===== src/rtl/seven_segment_reader.sv =====
// seven_segment_reader
//
// Recovers the four BCD digits shown on a multiplexed common-anode style
// seven-segment display by watching the segment and digit-select lines. A
// pattern must stay unchanged for STABLE_CYCLES consecutive clocks before it
// is accepted into its digit slot. Once all four slots have been captured
// since the last frame, they are offered as one frame on a valid/ready port.
//
// Parameters
//   STABLE_CYCLES : dwell length (in clocks) needed to accept a digit, 2..255
//
// Ports
//   clk        : clock, all state changes on the rising edge
//   rst        : synchronous active-high reset
//   seg_in     : segment lines, active high, bit 6 = a ... bit 0 = g
//   an_in      : digit select, active high, expected one-hot (bit i = slot i)
//   out_ready  : consumer accepts the presented frame
//   out_valid  : frame_data/frame_err hold a complete frame
//   frame_data : BCD digits, slot i at bits [4i+3:4i]
//   frame_err  : bit i set when slot i held an unrecognised pattern
//   overrun    : sticky, a frame completed while the previous one was pending

module seven_segment_reader #(
   parameter int STABLE_CYCLES = 4
) (
   input  logic        clk,
   input  logic        rst,
   input  logic [6:0]  seg_in,
   input  logic [3:0]  an_in,
   input  logic        out_ready,
   output logic        out_valid,
   output logic [15:0] frame_data,
   output logic [3:0]  frame_err,
   output logic        overrun
);

   localparam logic [7:0] LAST_COUNT = 8'(STABLE_CYCLES - 1);

   logic [3:0]  h_an;
   logic [6:0]  h_seg;
   logic [7:0]  dwell_cnt;
   logic        done;
   logic [15:0] slot_data;
   logic [3:0]  slot_err;
   logic [3:0]  seen;

   logic [3:0]  dec_val;
   logic        dec_err;
   logic        input_match;
   logic        an_onehot;
   logic        slot_write;
   logic        frame_done;

   // Translate the held segment pattern back into a BCD digit. Anything that
   // is not one of the ten digit shapes reads as F and raises the error bit,
   // so a half-lit or ghosted digit never masquerades as a valid value.
   always_comb begin
      dec_val = 4'hF;
      dec_err = 1'b1;
      case (h_seg)
         7'b1111110: begin dec_val = 4'd0; dec_err = 1'b0; end
         7'b0110000: begin dec_val = 4'd1; dec_err = 1'b0; end
         7'b1101101: begin dec_val = 4'd2; dec_err = 1'b0; end
         7'b1111001: begin dec_val = 4'd3; dec_err = 1'b0; end
         7'b0110011: begin dec_val = 4'd4; dec_err = 1'b0; end
         7'b1011011: begin dec_val = 4'd5; dec_err = 1'b0; end
         7'b1011111: begin dec_val = 4'd6; dec_err = 1'b0; end
         7'b1110000: begin dec_val = 4'd7; dec_err = 1'b0; end
         7'b1111111: begin dec_val = 4'd8; dec_err = 1'b0; end
         7'b1111011: begin dec_val = 4'd9; dec_err = 1'b0; end
         default:    begin dec_val = 4'hF; dec_err = 1'b1; end
      endcase
   end

   // A slot is written once per dwell: the moment the counter reaches its
   // terminal value, provided this dwell has not already written and the held
   // select names exactly one digit. Blank or overlapping selects (0000, or
   // several bits during a scan transition) are ignored entirely. A frame is
   // ready to go out once every slot has been seen since the last frame.
   always_comb begin
      input_match = ({an_in, seg_in} == {h_an, h_seg});
      an_onehot   = (h_an != 4'b0000) && ((h_an & (h_an - 4'd1)) == 4'b0000);
      slot_write  = (dwell_cnt == LAST_COUNT) && !done && an_onehot;
      frame_done  = (seen == 4'b1111);
   end

   // Hold register and dwell counter. Any change on the display lines restarts
   // the dwell from scratch; an unchanged display lets the counter climb and
   // park at its terminal value, while the done flag stops a long dwell from
   // writing its slot again on every later cycle.
   always_ff @(posedge clk) begin
      if (rst) begin
         h_an      <= 4'b0000;
         h_seg     <= 7'b0000000;
         dwell_cnt <= 8'd0;
         done      <= 1'b0;
      end else if (!input_match) begin
         h_an      <= an_in;
         h_seg     <= seg_in;
         dwell_cnt <= 8'd0;
         done      <= 1'b0;
      end else begin
         if (dwell_cnt != LAST_COUNT) begin
            dwell_cnt <= dwell_cnt + 8'd1;
         end
         if (slot_write) begin
            done <= 1'b1;
         end
      end
   end

   // Slot storage and per-slot seen tracking. A slot revisited before the frame
   // goes out simply takes the newer value. When a frame completes the seen
   // mask restarts, but a slot written on that very edge still counts toward
   // the next frame so no capture is lost.
   always_ff @(posedge clk) begin
      if (rst) begin
         slot_data <= 16'h0000;
         slot_err  <= 4'b0000;
         seen      <= 4'b0000;
      end else begin
         seen <= (frame_done ? 4'b0000 : seen) | (slot_write ? h_an : 4'b0000);
         if (slot_write) begin
            for (int i = 0; i < 4; i++) begin
               if (h_an[i]) begin
                  slot_data[4*i +: 4] <= dec_val;
                  slot_err[i]         <= dec_err;
               end
            end
         end
      end
   end

   // Output frame register and handshake. A completed frame is taken if the
   // output is empty or is being emptied on this same edge; otherwise the new
   // frame is thrown away and the sticky overrun flag records the loss so the
   // consumer can tell it fell behind. overrun only clears on reset.
   always_ff @(posedge clk) begin
      if (rst) begin
         out_valid  <= 1'b0;
         frame_data <= 16'h0000;
         frame_err  <= 4'b0000;
         overrun    <= 1'b0;
      end else if (frame_done) begin
         if (!out_valid || out_ready) begin
            frame_data <= slot_data;
            frame_err  <= slot_err;
            out_valid  <= 1'b1;
         end else begin
            overrun <= 1'b1;
         end
      end else if (out_valid && out_ready) begin
         out_valid <= 1'b0;
      end
   end

endmodule

===== config.mk =====
export PLATFORM = ihp-sg13g2
export DESIGN_NAME = seven_segment_reader
export DESIGN_NICKNAME = d
export VERILOG_FILES = /design/src/rtl/seven_segment_reader.sv
export SDC_FILE = /design/constraint.sdc
export NUM_CORES = 1
export LEC_CHECK = 0
export ABC_CLOCK_PERIOD_IN_PS = 2600
export BUFFER_PORTS_ARGS = -buffer_cell sg13g2_buf_2
export CELL_PAD_IN_SITES_DETAIL_PLACEMENT = 0
export CELL_PAD_IN_SITES_GLOBAL_PLACEMENT = 1
export CORE_ASPECT_RATIO = 1.75
export CORE_UTILIZATION = 50
export CTS_CLUSTER_DIAMETER = 100
export DETAILED_ROUTE_END_ITERATION = 10
export HOLD_SLACK_MARGIN = 0.06
export PLACE_DENSITY_LB_ADDON = 0.1
export SYNTH_ARGS = -nofsm -noshare
export SYNTH_HDL_FRONTEND = slang
export SYNTH_SLANG_ARGS = --single-unit

===== constraint.sdc =====
create_clock -name clk -period 2.6 [get_ports clk]
set_input_delay 0.78 -clock clk [delete_from_list [all_inputs] [get_ports clk]]
set_output_delay 0.78 -clock clk [all_outputs]
set_load 0.005 [all_outputs]

Yosys cells after proc, flatten, opt, wreduce, memory -nomap -nowiden
Cells that the tools add are included.

storage, ports and cells
  flip-flop bits (word level) = 66
  input port bits = 14
  output and inout bits = 22

cells by class
  bitwise gates (word level) = 4
  add/subtract/negate cells = 2
  eq/ne operators = 15
  muxes and demuxes = 7
  reduce and logical (&&, ||, !) cells = 19

operators with widths
  operator                                                count
  equality test 7 bit (second input constant)             8
  case mux 4 bit (10 select lines)                        1
  equality test 7 x 6 -> 1 bit (second input constant)    2
  AND reduction 2 bit                                     7
  equality test 11 bit                                    1
  OR reduction 10 bit                                     1
  adder 8 x 1 -> 8 bit (second input constant)            1
  equality test 8 x 2 -> 1 bit (second input constant)    1
  2-to-1 mux 4 bit                                        2
  inequality test 8 x 2 -> 1 bit (second input constant)  1
  bitwise AND 4 bit                                       1
  equality test 4 bit (second input constant)             1
  logical AND 1 bit                                       4
  logical NOT 4 bit                                       1
  2-to-1 mux 1 bit                                        4
  bitwise OR 4 bit                                        1
  nonzero test 4 bit                                      1
  subtractor 4 x 1 -> 4 bit (second input constant)       1
  logical NOT 1 bit                                       2
  inequality test 2 x 1 -> 1 bit (second input constant)  1
  NOT 1 bit                                               2
  nonzero test 2 bit                                      1
  OR reduction 2 bit                                      1
  logical OR 1 bit                                        1

Longest topological paths before layout
Gate-level depths: netlist of the first run.

  depth in word-level cells = 7
  mapped depth = 7

Least setup slack after synthesis of the first run
No wires, ideal clock.

  path type = in2reg
  start point = input seg_in[4]
  end point = register dwell_cnt[2]
  cell stages on the path = 5
  setup time = 121 ps
  data arrival time = 1,439 ps
  path buffers = 0
  data required time = 2,479 ps
  setup slack = 1,040 ps
  cell sequence = xor2_1 nor4_1 nand3_1 nand2b_1 nor2_1

on the way
  longest elaborated chain between the ends = 3

RTL lines
  what                                 RTL line  source
  from (decl)                          28        input logic [6:0] seg_in,
  equality test 11 bit                 81        input_match = ({an_in, seg_in} == {h_an, h_seg});
  NOT 1 bit (no source line)           n/a
  OR reduction 2 bit (no source line)  n/a
  to (signal assigned)                 104       dwell_cnt <= dwell_cnt + 8'd1;
  to (decl)                            41        logic [7:0] dwell_cnt;

Every way passes these cells.
A chain may end at the register's enable or synchronous reset.

Worst setup path in the final report of the first run
  start point = register dwell_cnt[2]
  end point = register slot_data[11]

on the way
  longest elaborated chain between the ends = 4

RTL lines
  what                                  RTL line  source
  equality test 8 x 2 -> 1 bit          83        slot_write = (dwell_cnt == LAST_COUNT) && !done && an_onehot;
  logical AND 1 bit (2 in a row)        83
  AND reduction 2 bit (no source line)  n/a
  to (signal, indexed assignment)       126       slot_data[4*i +: 4] <= dec_val;
  to (decl)                             43        logic [15:0] slot_data;

Every way passes these cells.

==> flow_summary.json, run 1 <==
{
  "io-pin-count": 36,
  "root_buffer": "buf_4",
  "nets": 460,
  "rows": 36,
  "grt_overflow": 0,
  "combPwrFrac_pct": 2.7,
  "grtUsageTotal_pct": 6.61,
  "grt_pass1_wl_um": 14400,
  "maxCapViolCount": 0,
  "drv_slew": 0,
  "seqPwrFrac_pct": 62.4,
  "cts_resized": 0,
  "drive_above_1_share_pct": 12.0,
  "firstDrtPassIters": 4,
  "switching_share_pct": 15.3,
  "syn_avg_cell_area_um2": 17.3,
  "arrival_ns": 1.85,
  "io_buffers": 35,
  "start_util_pct": 51.7,
  "min_path_type": "reg2reg",
  "numCtsBuffers": 17,
  "tns_ns": 0,
  "min_period_ns": 1.65,
  "cp_max_fo": 7,
  "die_x_um": 115,
  "internal-power_uw": 1880,
  "worst_slack_ns": 0.951,
  "hold_viol_final": 0,
  "final_cell_mix": "nand2_1, dfrbpq_1, tiehi",
  "place_hpwl_um": 6830,
  "drt_iter0_markers": 100,
  "tightestPinTransition_ns": 0.494,
  "clk_pin_slew_worst_paths_ns": 0.03,
  "cp-start-kind": "register",
  "taps": 0,
  "yosysSeqAreaShare_pct": 57.7,
  "post-cts-setup-buffer-count": 0,
  "cts.sinks": 66,
  "final.period_utilization_pct": 63.4,
  "clk_path_buf_depth": 2,
  "insertion_delay_ns": 0.34,
  "synth_ff_type": "dfrbpq_1",
  "routed-via-count": 2393,
  "yosys_warnings": 1,
  "fmax_ghz": 0.607,
  "syn_to_final_growth_pct": 22.6,
  "wl_um": 8870,
  "relSlewSlack_pct": 80.3,
  "setup_viol": 0,
  "die_y_um": 175,
  "crit_type": "reg2reg",
  "drc_errors": 0,
  "h-tree-depth": 4,
  "syn_inst": 325,
  "hold_slack_ns": 0.286,
  "startpoint": "dwell_cnt[2]",
  "rsz0062_at_grt": "no",
  "powerDensity_mw_per_mm2": 324,
  "mostFrequentLayoutCell": "nand2_1",
  "holdBufCountCts": 0,
  "diodes": 0,
  "yosys_register_bits": 66,
  "pre_cts_slack_ns": 0.821,
  "worstPathRequired_ns": 2.81,
  "hold_start": "overrun",
  "pwr-share-clk_pct": 34.9,
  "grt_start_max_net_pins": 17,
  "die_area_mm2": 0.0201,
  "power_leakage_uw": 0.278,
  "core_area_mm2": 0.0108,
  "antenna_found_initial": 0,
  "crit_path_end_kind": "register",
  "vdd_ir_drop_max_mv": 3.63,
  "grt_pass1_vias": 2435,
  "drt-wirelength-per-cell_um": 19.4,
  "skew_ns": 0.00666,
  "status": "finished with violations",
  "switchingPower_uw": 342,
  "reg2reg_from": "dwell_cnt[2]",
  "cts_tree": "done",
  "n_fill_cell": 573,
  "ant_nets": 0,
  "drv_fanout": 1,
  "vias_per_cell": 5.22,
  "gp_congestion": 0.478,
  "synth.distinct_cells": 27,
  "violations": "max-fanout violations",
  "netlist_area_mm2": 0.00561
}
==> critical path, cell delays in order, from the launching register on <==
cell	delay, ns
dfrbpq_1	0.21
nor4_2	0.15
nand3_1	0.31
buf_1	0.20
nor4_2	0.24
buf_1	0.20
nand3_1	0.11
a21oi_1	0.10
==> cells in the mapped netlist (2+ instances only) <==
library cell  instances  area, µm²
or2_1                 3       27.2
and4_1                2       29.0
xor2_1               16        232
nand3b_1              2       25.4
nor4_2                3       65.3
nor4_1                8       87.1
and3_1                2       25.4
nor3_1                3       27.2
mux2_1                2       36.3
nand2b_1             11       99.8
a21oi_1              39        354
o21ai_1              14        127
nand4_1               6       65.3
inv_1                 7       38.1
nand3_1              11       99.8
nor2_1               19        138
xnor2_1               4       58.1
a221oi_1              2       29.0
buf_1                14        102
and2_1                3       27.2
nor2b_1              12        109
dfrbpq_1             66       3230
nand2_1              72        523
==> worst paths after layout <==
check	to	slack, ns	cells after the start
max	slot_data[11]	0.95	7
min	overrun	0.29	2
max reg2reg	slot_data[11]	0.95	7
min reg2reg	overrun	0.29	2
==> sequential cells by signal, summed over array words and instances, names as in the netlist <==
| name | flops |
|---|---|
| out_valid | 1 |
| h_seg | 7 |
| dwell_cnt | 8 |
| done | 1 |
| slot_data | 16 |
| seen | 4 |
| frame_data | 16 |
| h_an | 4 |
| frame_err | 4 |
| overrun | 1 |
| slot_err | 4 |
==> area by class of cell <==
cell class	instances	area [µm²]	share of cell area, %
clock inverters	14	76.2	1.11
repair buffers	52	441	6.42
inverters	7	38.1	0.555
multi-input cells	236	2210	32.2
flip-flops and latches	66	3230	47.1
clock buffers	17	392	5.70
tie cells	66	479	6.97
==> cell families after synthesis <==
logic type	Yosys count	synth area share, %
AOI/OAI and AO/OA	55	9.09
muxes	2	0.647
and+or+nand+nor	159	24.5
other	1	0.129
xor gates and xnor gates	20	5.18
buffers and inverters	22	2.75
DFF	66	57.7
==> power by group through the flow <==
stage / logic, µW / clock network, µW / registers, µW
final: 60.5 / 776 / 1390
after global routing: 68.8 / 843 / 1390
after CTS: 59.5 / 800 / 1390
after detailed placement: 59.2 / 0 / 1400
after global placement: 58.7 / 0 / 1400
after floorplan: 42.2 / 0 / 1400
==> per-layer routing <==
| layer | up-vias | routed length, µm | GRT usage (%) |
|---|---|---|---|
| Metal2 | 1031 | 5300 | 18.1 |
| Metal4 | 0 | 186 | 0 |
| Metal5 | - | 0 | 0 |
| Metal1 | 1336 | - | - |
| Metal3 | 26 | 3380 | 9.08 |
==> per-stage QoR <==
step           instance area, µm²  power [µW]  cells  util (%)
3_5_place_dp                 6400        1460    427      59.1
4_1_cts                      6870        2250    458      63.4
3_3_place_gp                 6400        1460    427      59.1
2_1_floorplan                6080        1440    390         -
5_1_grt                      6870        2300    458      63.4
6_report                     6870        2230    458      63.4
(Power assumes the default switching activity.)
==> run 2: changes to the inputs <==
--- a/config.mk
+++ b/config.mk
@@ -5,12 +5,12 @@
 export SDC_FILE = /design/constraint.sdc
 export NUM_CORES = 1
 export LEC_CHECK = 0
-export ABC_CLOCK_PERIOD_IN_PS = 2600
+export ABC_CLOCK_PERIOD_IN_PS = 1500
 export BUFFER_PORTS_ARGS = -buffer_cell sg13g2_buf_2
 export CELL_PAD_IN_SITES_DETAIL_PLACEMENT = 0
 export CELL_PAD_IN_SITES_GLOBAL_PLACEMENT = 1
 export CORE_ASPECT_RATIO = 1.75
-export CORE_UTILIZATION = 50
+export CORE_UTILIZATION = 42
 export CTS_CLUSTER_DIAMETER = 100
 export DETAILED_ROUTE_END_ITERATION = 10
 export HOLD_SLACK_MARGIN = 0.06
==> constraint.sdc (replaced) <==
create_clock -name clk -period 1.5 [get_ports clk]
set_input_delay 0.45 -clock clk [delete_from_list [all_inputs] [get_ports clk]]
set_output_delay 0.45 -clock clk [all_outputs]
set_load 0.005 [all_outputs]
==> flow_summary.json, run 2 (synthesized netlist as in run 1, its figures left out) <==
{
  "vias_per_cell": 5.15,
  "core_area_mm2": 0.0131,
  "crit_type": "reg2reg",
  "powerDensity_mw_per_mm2": 650,
  "cp_top_family": "simple AND/OR/NAND/NOR gates",
  "grtUsageTotal_pct": 6.16,
  "fmax_ghz": 0.732,
  "wl_metal2_um": 5610,
  "insertion_delay_ns": 0.29,
  "tightestPinTransition_ns": 0.426,
  "clk_path_buf_depth": 2,
  "antenna_found_initial": 0,
  "dr_wl_metal4_um": 314,
  "io_buffers": 35,
  "ant_nets": 0,
  "cts.sinks": 66,
  "rsz0062_at_grt": "no",
  "grt_start_max_net_pins": 17,
  "routed-via-count": 2412,
  "final_cell_mix": "nand2_1, dfrbpq_1, tiehi",
  "wl_um": 9380,
  "drv_fanout": 1,
  "mostFrequentLayoutCell": "nand2_1",
  "nets": 470,
  "rrSetupSlack_ns": 0.13,
  "grt_pass1_vias": 2507,
  "cp_max_fo": 6,
  "die_area_mm2": 0.0230,
  "root_buffer": "buf_8",
  "skew_ns": 0.00438,
  "place_hpwl_um": 7320,
  "vdd_ir_drop_max_mv": 5.17,
  "grt_overflow": 0,
  "arrival_ns": 1.53,
  "crit_path_end_kind": "register",
  "min_path_type": "reg2reg",
  "die_y_um": 188,
  "drc_errors": 0,
  "min_period_ns": 1.37,
  "firstDrtPassIters": 4,
  "final.period_utilization_pct": 91.1,
  "die_x_um": 122,
  "rr_endpoint": "slot_data[0]",
  "relSlewSlack_pct": 83.0,
  "violations": "max-fanout violations",
  "top_regs": "frame_data (16), slot_data (16), dwell_cnt (8)",
  "critPathMaxStageDelay_ns": 0.22,
  "drive_above_1_share_pct": 13.0,
  "grt_pass1_wl_um": 15400,
  "drt_iter0_markers": 163,
  "hold_path_depth": 2,
  "diodes": 0,
  "start_util_pct": 42.7,
  "clk_pin_slew_worst_paths_ns": 0.03,
  "worstPathRequired_ns": 1.67,
  "numCtsBuffers": 17,
  "drv_slew": 0,
  "worstPathCellList": "nor4_2, nand3_1, buf_1, buf_1, or3_1, or2_1, nand3_1",
  "rows": 40,
  "cp-start-kind": "register",
  "syn_to_final_growth_pct": 31.0,
  "status": "finished with violations",
  "slowest_stage": "or3_1",
  "hold_end": "slot_data[15]",
  "hold_start": "slot_data[15]",
  "hold_viol_final": 0,
  "timing.critical_path.buf_inv": 2,
  "h-tree-depth": 4,
  "setup_viol": 0,
  "cts_tree": "done",
  "r2r_cells": 7,
  "drt-wirelength-per-cell_um": 20.0,
  "maxCapViolCount": 0,
  "routed-wl-metal3_um": 3450,
  "reg2reg_from": "dwell_cnt[2]",
  "hold_slack_ns": 0.286,
  "taps": 0,
  "power_leakage_uw": 0.397,
  "io-pin-count": 36,
  "gp_congestion": 0.469,
  "tns_ns": 0
}
==> run 2: cell count changes in the layout (fill, tap and decap cells not counted) <==
cell | previous run | this run
buf_1 | 17 | 23
nor2_2 | 0 | 1
nor3_1 | 3 | 2
buf_2 | 35 | 36
nor3_2 | 0 | 1
buf_4 | 1 | 2
buf_16 | 0 | 16
nor2_1 | 19 | 18
buf_8 | 16 | 2
==> run 2: power by group <==
group | internal (µW) | switching, µW
registers | 2400 | 14.9
logic | 40.5 | 64.0
clock network | 1620 | 637
==> run 2: worst max-delay path by stage <==
stage / slack, ns / startpoint / cells after the start / end
6_report: 0.13 / dwell_cnt[2] / 7 / slot_data[0]
5_1_grt: 0.01 / dwell_cnt[2] / 6 / slot_data[14]
4_1_cts: 0.06 / dwell_cnt[2] / 6 / slot_data[4]
3_5_place_dp: 0.06 / an_in[0] / 6 / dwell_cnt[2]
3_3_place_gp: 0.07 / an_in[0] / 6 / dwell_cnt[1]
2_1_floorplan: 0.25 / dwell_cnt[2] / 6 / slot_data[8]
==> run 2: stage by stage <==
step	power (µW)	std cells	util (%)	worst slack, ns	cell area (µm²)
5_1_grt	4930	468	55.9	0.0129	7340
3_3_place_gp	2530	437	49.5	0.0717	6510
4_1_cts	4820	468	55.8	0.0568	7330
3_5_place_dp	2540	437	49.5	0.0596	6510
6_report	4780	468	55.9	0.134	7340
2_1_floorplan	2500	390	-	0.250	6080
==> run 2: worst reg2reg max path, stage by stage, from the launching register on <==
cell and delay, ns:
dfrbpq_1 0.21, nor4_2 0.15, nand3_1 0.21, buf_1 0.17, buf_1 0.12, or3_1 0.22, or2_1 0.13, nand3_1 0.04
==> run 2: per-layer routing <==
metal / vias to the layer above / part of all wire, % / global-route usage (%)
Metal5: - / 0 / 0
Metal4: 0 / 3.3 / 0.387
Metal3: 49 / 37 / 8.44
Metal2: 1002 / 60 / 16.5
Metal1: 1361 / - / -
==> run 2: area by class of cell <==
class / instances / area (µm²)
clock buffer: 17 / 749
clock inverter: 14 / 76.2
fill: 758 / 5790
inverter: 7 / 38.1
multi-input combinational: 236 / 2220
sequential: 66 / 3230
tie: 66 / 479
timing repair buffer: 62 / 546
==> run 2: repair_timing <==
action / CTS / global route
setup buffers: 0 / 0
hold endpoints to repair: 0 / 0
resized for setup: 0 / 2
endpoints found under the setup margin: 0 / 4
hold buffers: 0 / 0
==> run 3: changes to the inputs <==
--- a/config.mk
+++ b/config.mk
@@ -14,7 +14,7 @@
 export CTS_CLUSTER_DIAMETER = 100
 export DETAILED_ROUTE_END_ITERATION = 10
 export HOLD_SLACK_MARGIN = 0.06
-export PLACE_DENSITY_LB_ADDON = 0.1
+export PLACE_DENSITY = 0.77
 export SYNTH_ARGS = -nofsm -noshare
 export SYNTH_HDL_FRONTEND = slang
 export SYNTH_SLANG_ARGS = --single-unit
==> flow_summary.json, run 3 (synthesized netlist as in run 1, its figures left out) <==
{
  "status": "finished with violations",
  "violations": "max-fanout violations",
  "numCtsBuffers": 17,
  "insertion_delay_ns": 0.29,
  "drc_errors": 0,
  "clk_path_buf_depth": 2,
  "syn_to_final_growth_pct": 31.7,
  "relSlewSlack_pct": 85.5,
  "root_buffer": "buf_8",
  "io-pin-count": 36,
  "critPathMaxStageDelay_ns": 0.23,
  "setup_viol": 0,
  "die_y_um": 188,
  "arrival_ns": 1.48,
  "gp_congestion": 0.468,
  "cp_max_fo": 5,
  "drv_fanout": 1,
  "grt_start_max_net_pins": 17,
  "rrSetupSlack_ns": 0.18,
  "grt_pass1_wl_um": 15100,
  "maxCapViolCount": 0,
  "io_buffers": 35,
  "post-cts-setup-buffer-count": 0,
  "top_regs": "frame_data (16), slot_data (16), dwell_cnt (8)",
  "routed-via-count": 2331,
  "mostFrequentLayoutCell": "nand2_1",
  "fin_total_pwr_uw": 4770,
  "wl_um": 8860,
  "vdd_ir_drop_max_mv": 6.97,
  "final.period_utilization_pct": 88.0,
  "h-tree-depth": 4,
  "hold_viol_final": 0,
  "grt_pass1_vias": 2513,
  "start_util_pct": 42.7,
  "rows": 40,
  "antenna_found_initial": 0,
  "tns_ns": 0,
  "drv_slew": 0,
  "cp-start-kind": "register",
  "slowest_stage": "nor4_1",
  "holdBufCountCts": 0,
  "n_fill_cell": 750,
  "die_area_mm2": 0.0230,
  "drive_above_1_share_pct": 12.7,
  "clk_pin_slew_worst_paths_ns": 0.03,
  "powerDensity_mw_per_mm2": 646,
  "diodes": 0,
  "drt-wirelength-per-cell_um": 18.7,
  "grt_overflow": 0,
  "skew_ns": 0.00547,
  "crit_type": "reg2reg",
  "crit_path_end_kind": "register",
  "rsz0062_at_grt": "no",
  "cts_resized": 0,
  "core_area_mm2": 0.0131,
  "die_x_um": 122,
  "worstPathRequired_ns": 1.66,
  "min_period_ns": 1.32,
  "cts.sinks": 66,
  "firstDrtPassIters": 4,
  "fmax_ghz": 0.758,
  "vias_per_cell": 4.92,
  "drt_iter0_markers": 103,
  "place_hpwl_um": 7220,
  "ant_nets": 0,
  "nets": 476,
  "final_cell_mix": "nand2_1, dfrbpq_1, tiehi",
  "taps": 0,
  "min_path_type": "reg2reg",
  "worstPathCellList": "nor4_2, nand3_1, buf_1, nor4_1, buf_1, nand2_1, a21oi_1",
  "crit_top_cell": "buf_1",
  "tightestPinTransition_ns": 0.365,
  "power_leakage_uw": 0.396,
  "grtUsageTotal_pct": 5.92,
  "cts_tree": "done"
}
## run 3: changes by cell type in the layout (fill, tap and decap cells not counted), sizes merged
cell | before | now
buf | 79 | 85
## run 3: path summary, 6_finish.rpt
check / start / endpoint / depth (start not counted)
setup reg to reg: dwell_cnt[2] / slot_data[14] / 7
setup / recovery: dwell_cnt[2] / slot_data[14] / 7
hold / removal: overrun / overrun / 2
hold reg to reg: overrun / overrun / 2
## run 3: power by group
part	internal (µW)	switching, µW
Combinational	45.4	66.2
Clock	1620	623
Sequential	2400	14.9
Total	4060	704
## run 3: worst max-delay path: cells and delay by family, from the launching register on
kind,cells,cell delay [ns]
flip-flops,1,0.21
AO/OA/AOI/OAI,1,0.08
AND/OR/NAND/NOR,4,0.57
buffers and inverters,2,0.31
## run 3: final cells by class
cell class                 instances  area (µm²)  area share, %
clock buffer                      17         749           10.1
clock inverter                    14        76.2           1.03
inverter                           7        38.1          0.516
multi-input combinational        236        2210           30.0
sequential                        66        3230           43.8
tie                               66         479           6.49
timing repair buffer              68         595           8.06
## run 3: metal layers
metal	track usage, %	share of wire (%)	routed length [µm]	vias up
Metal5	0	0	0	-
Metal4	0.0581	1.2	105	0
Metal3	7.74	35	3070	17
Metal2	16.7	64	5680	942
Metal1	-	-	-	1372
## run 3: stage by stage
stage,instance area [µm²],std cells,setup slack [ns],hold slack (ns),utilization (%)
floorplan,6080,390,0.250,0.267,-
global placement,6540,441,0.154,0.275,49.8
detailed placement,6540,441,0.100,0.275,49.8
CTS,7370,472,0.0829,0.282,56.1
global route,7380,474,0.0539,0.295,56.2
finish,7380,474,0.181,0.277,56.2
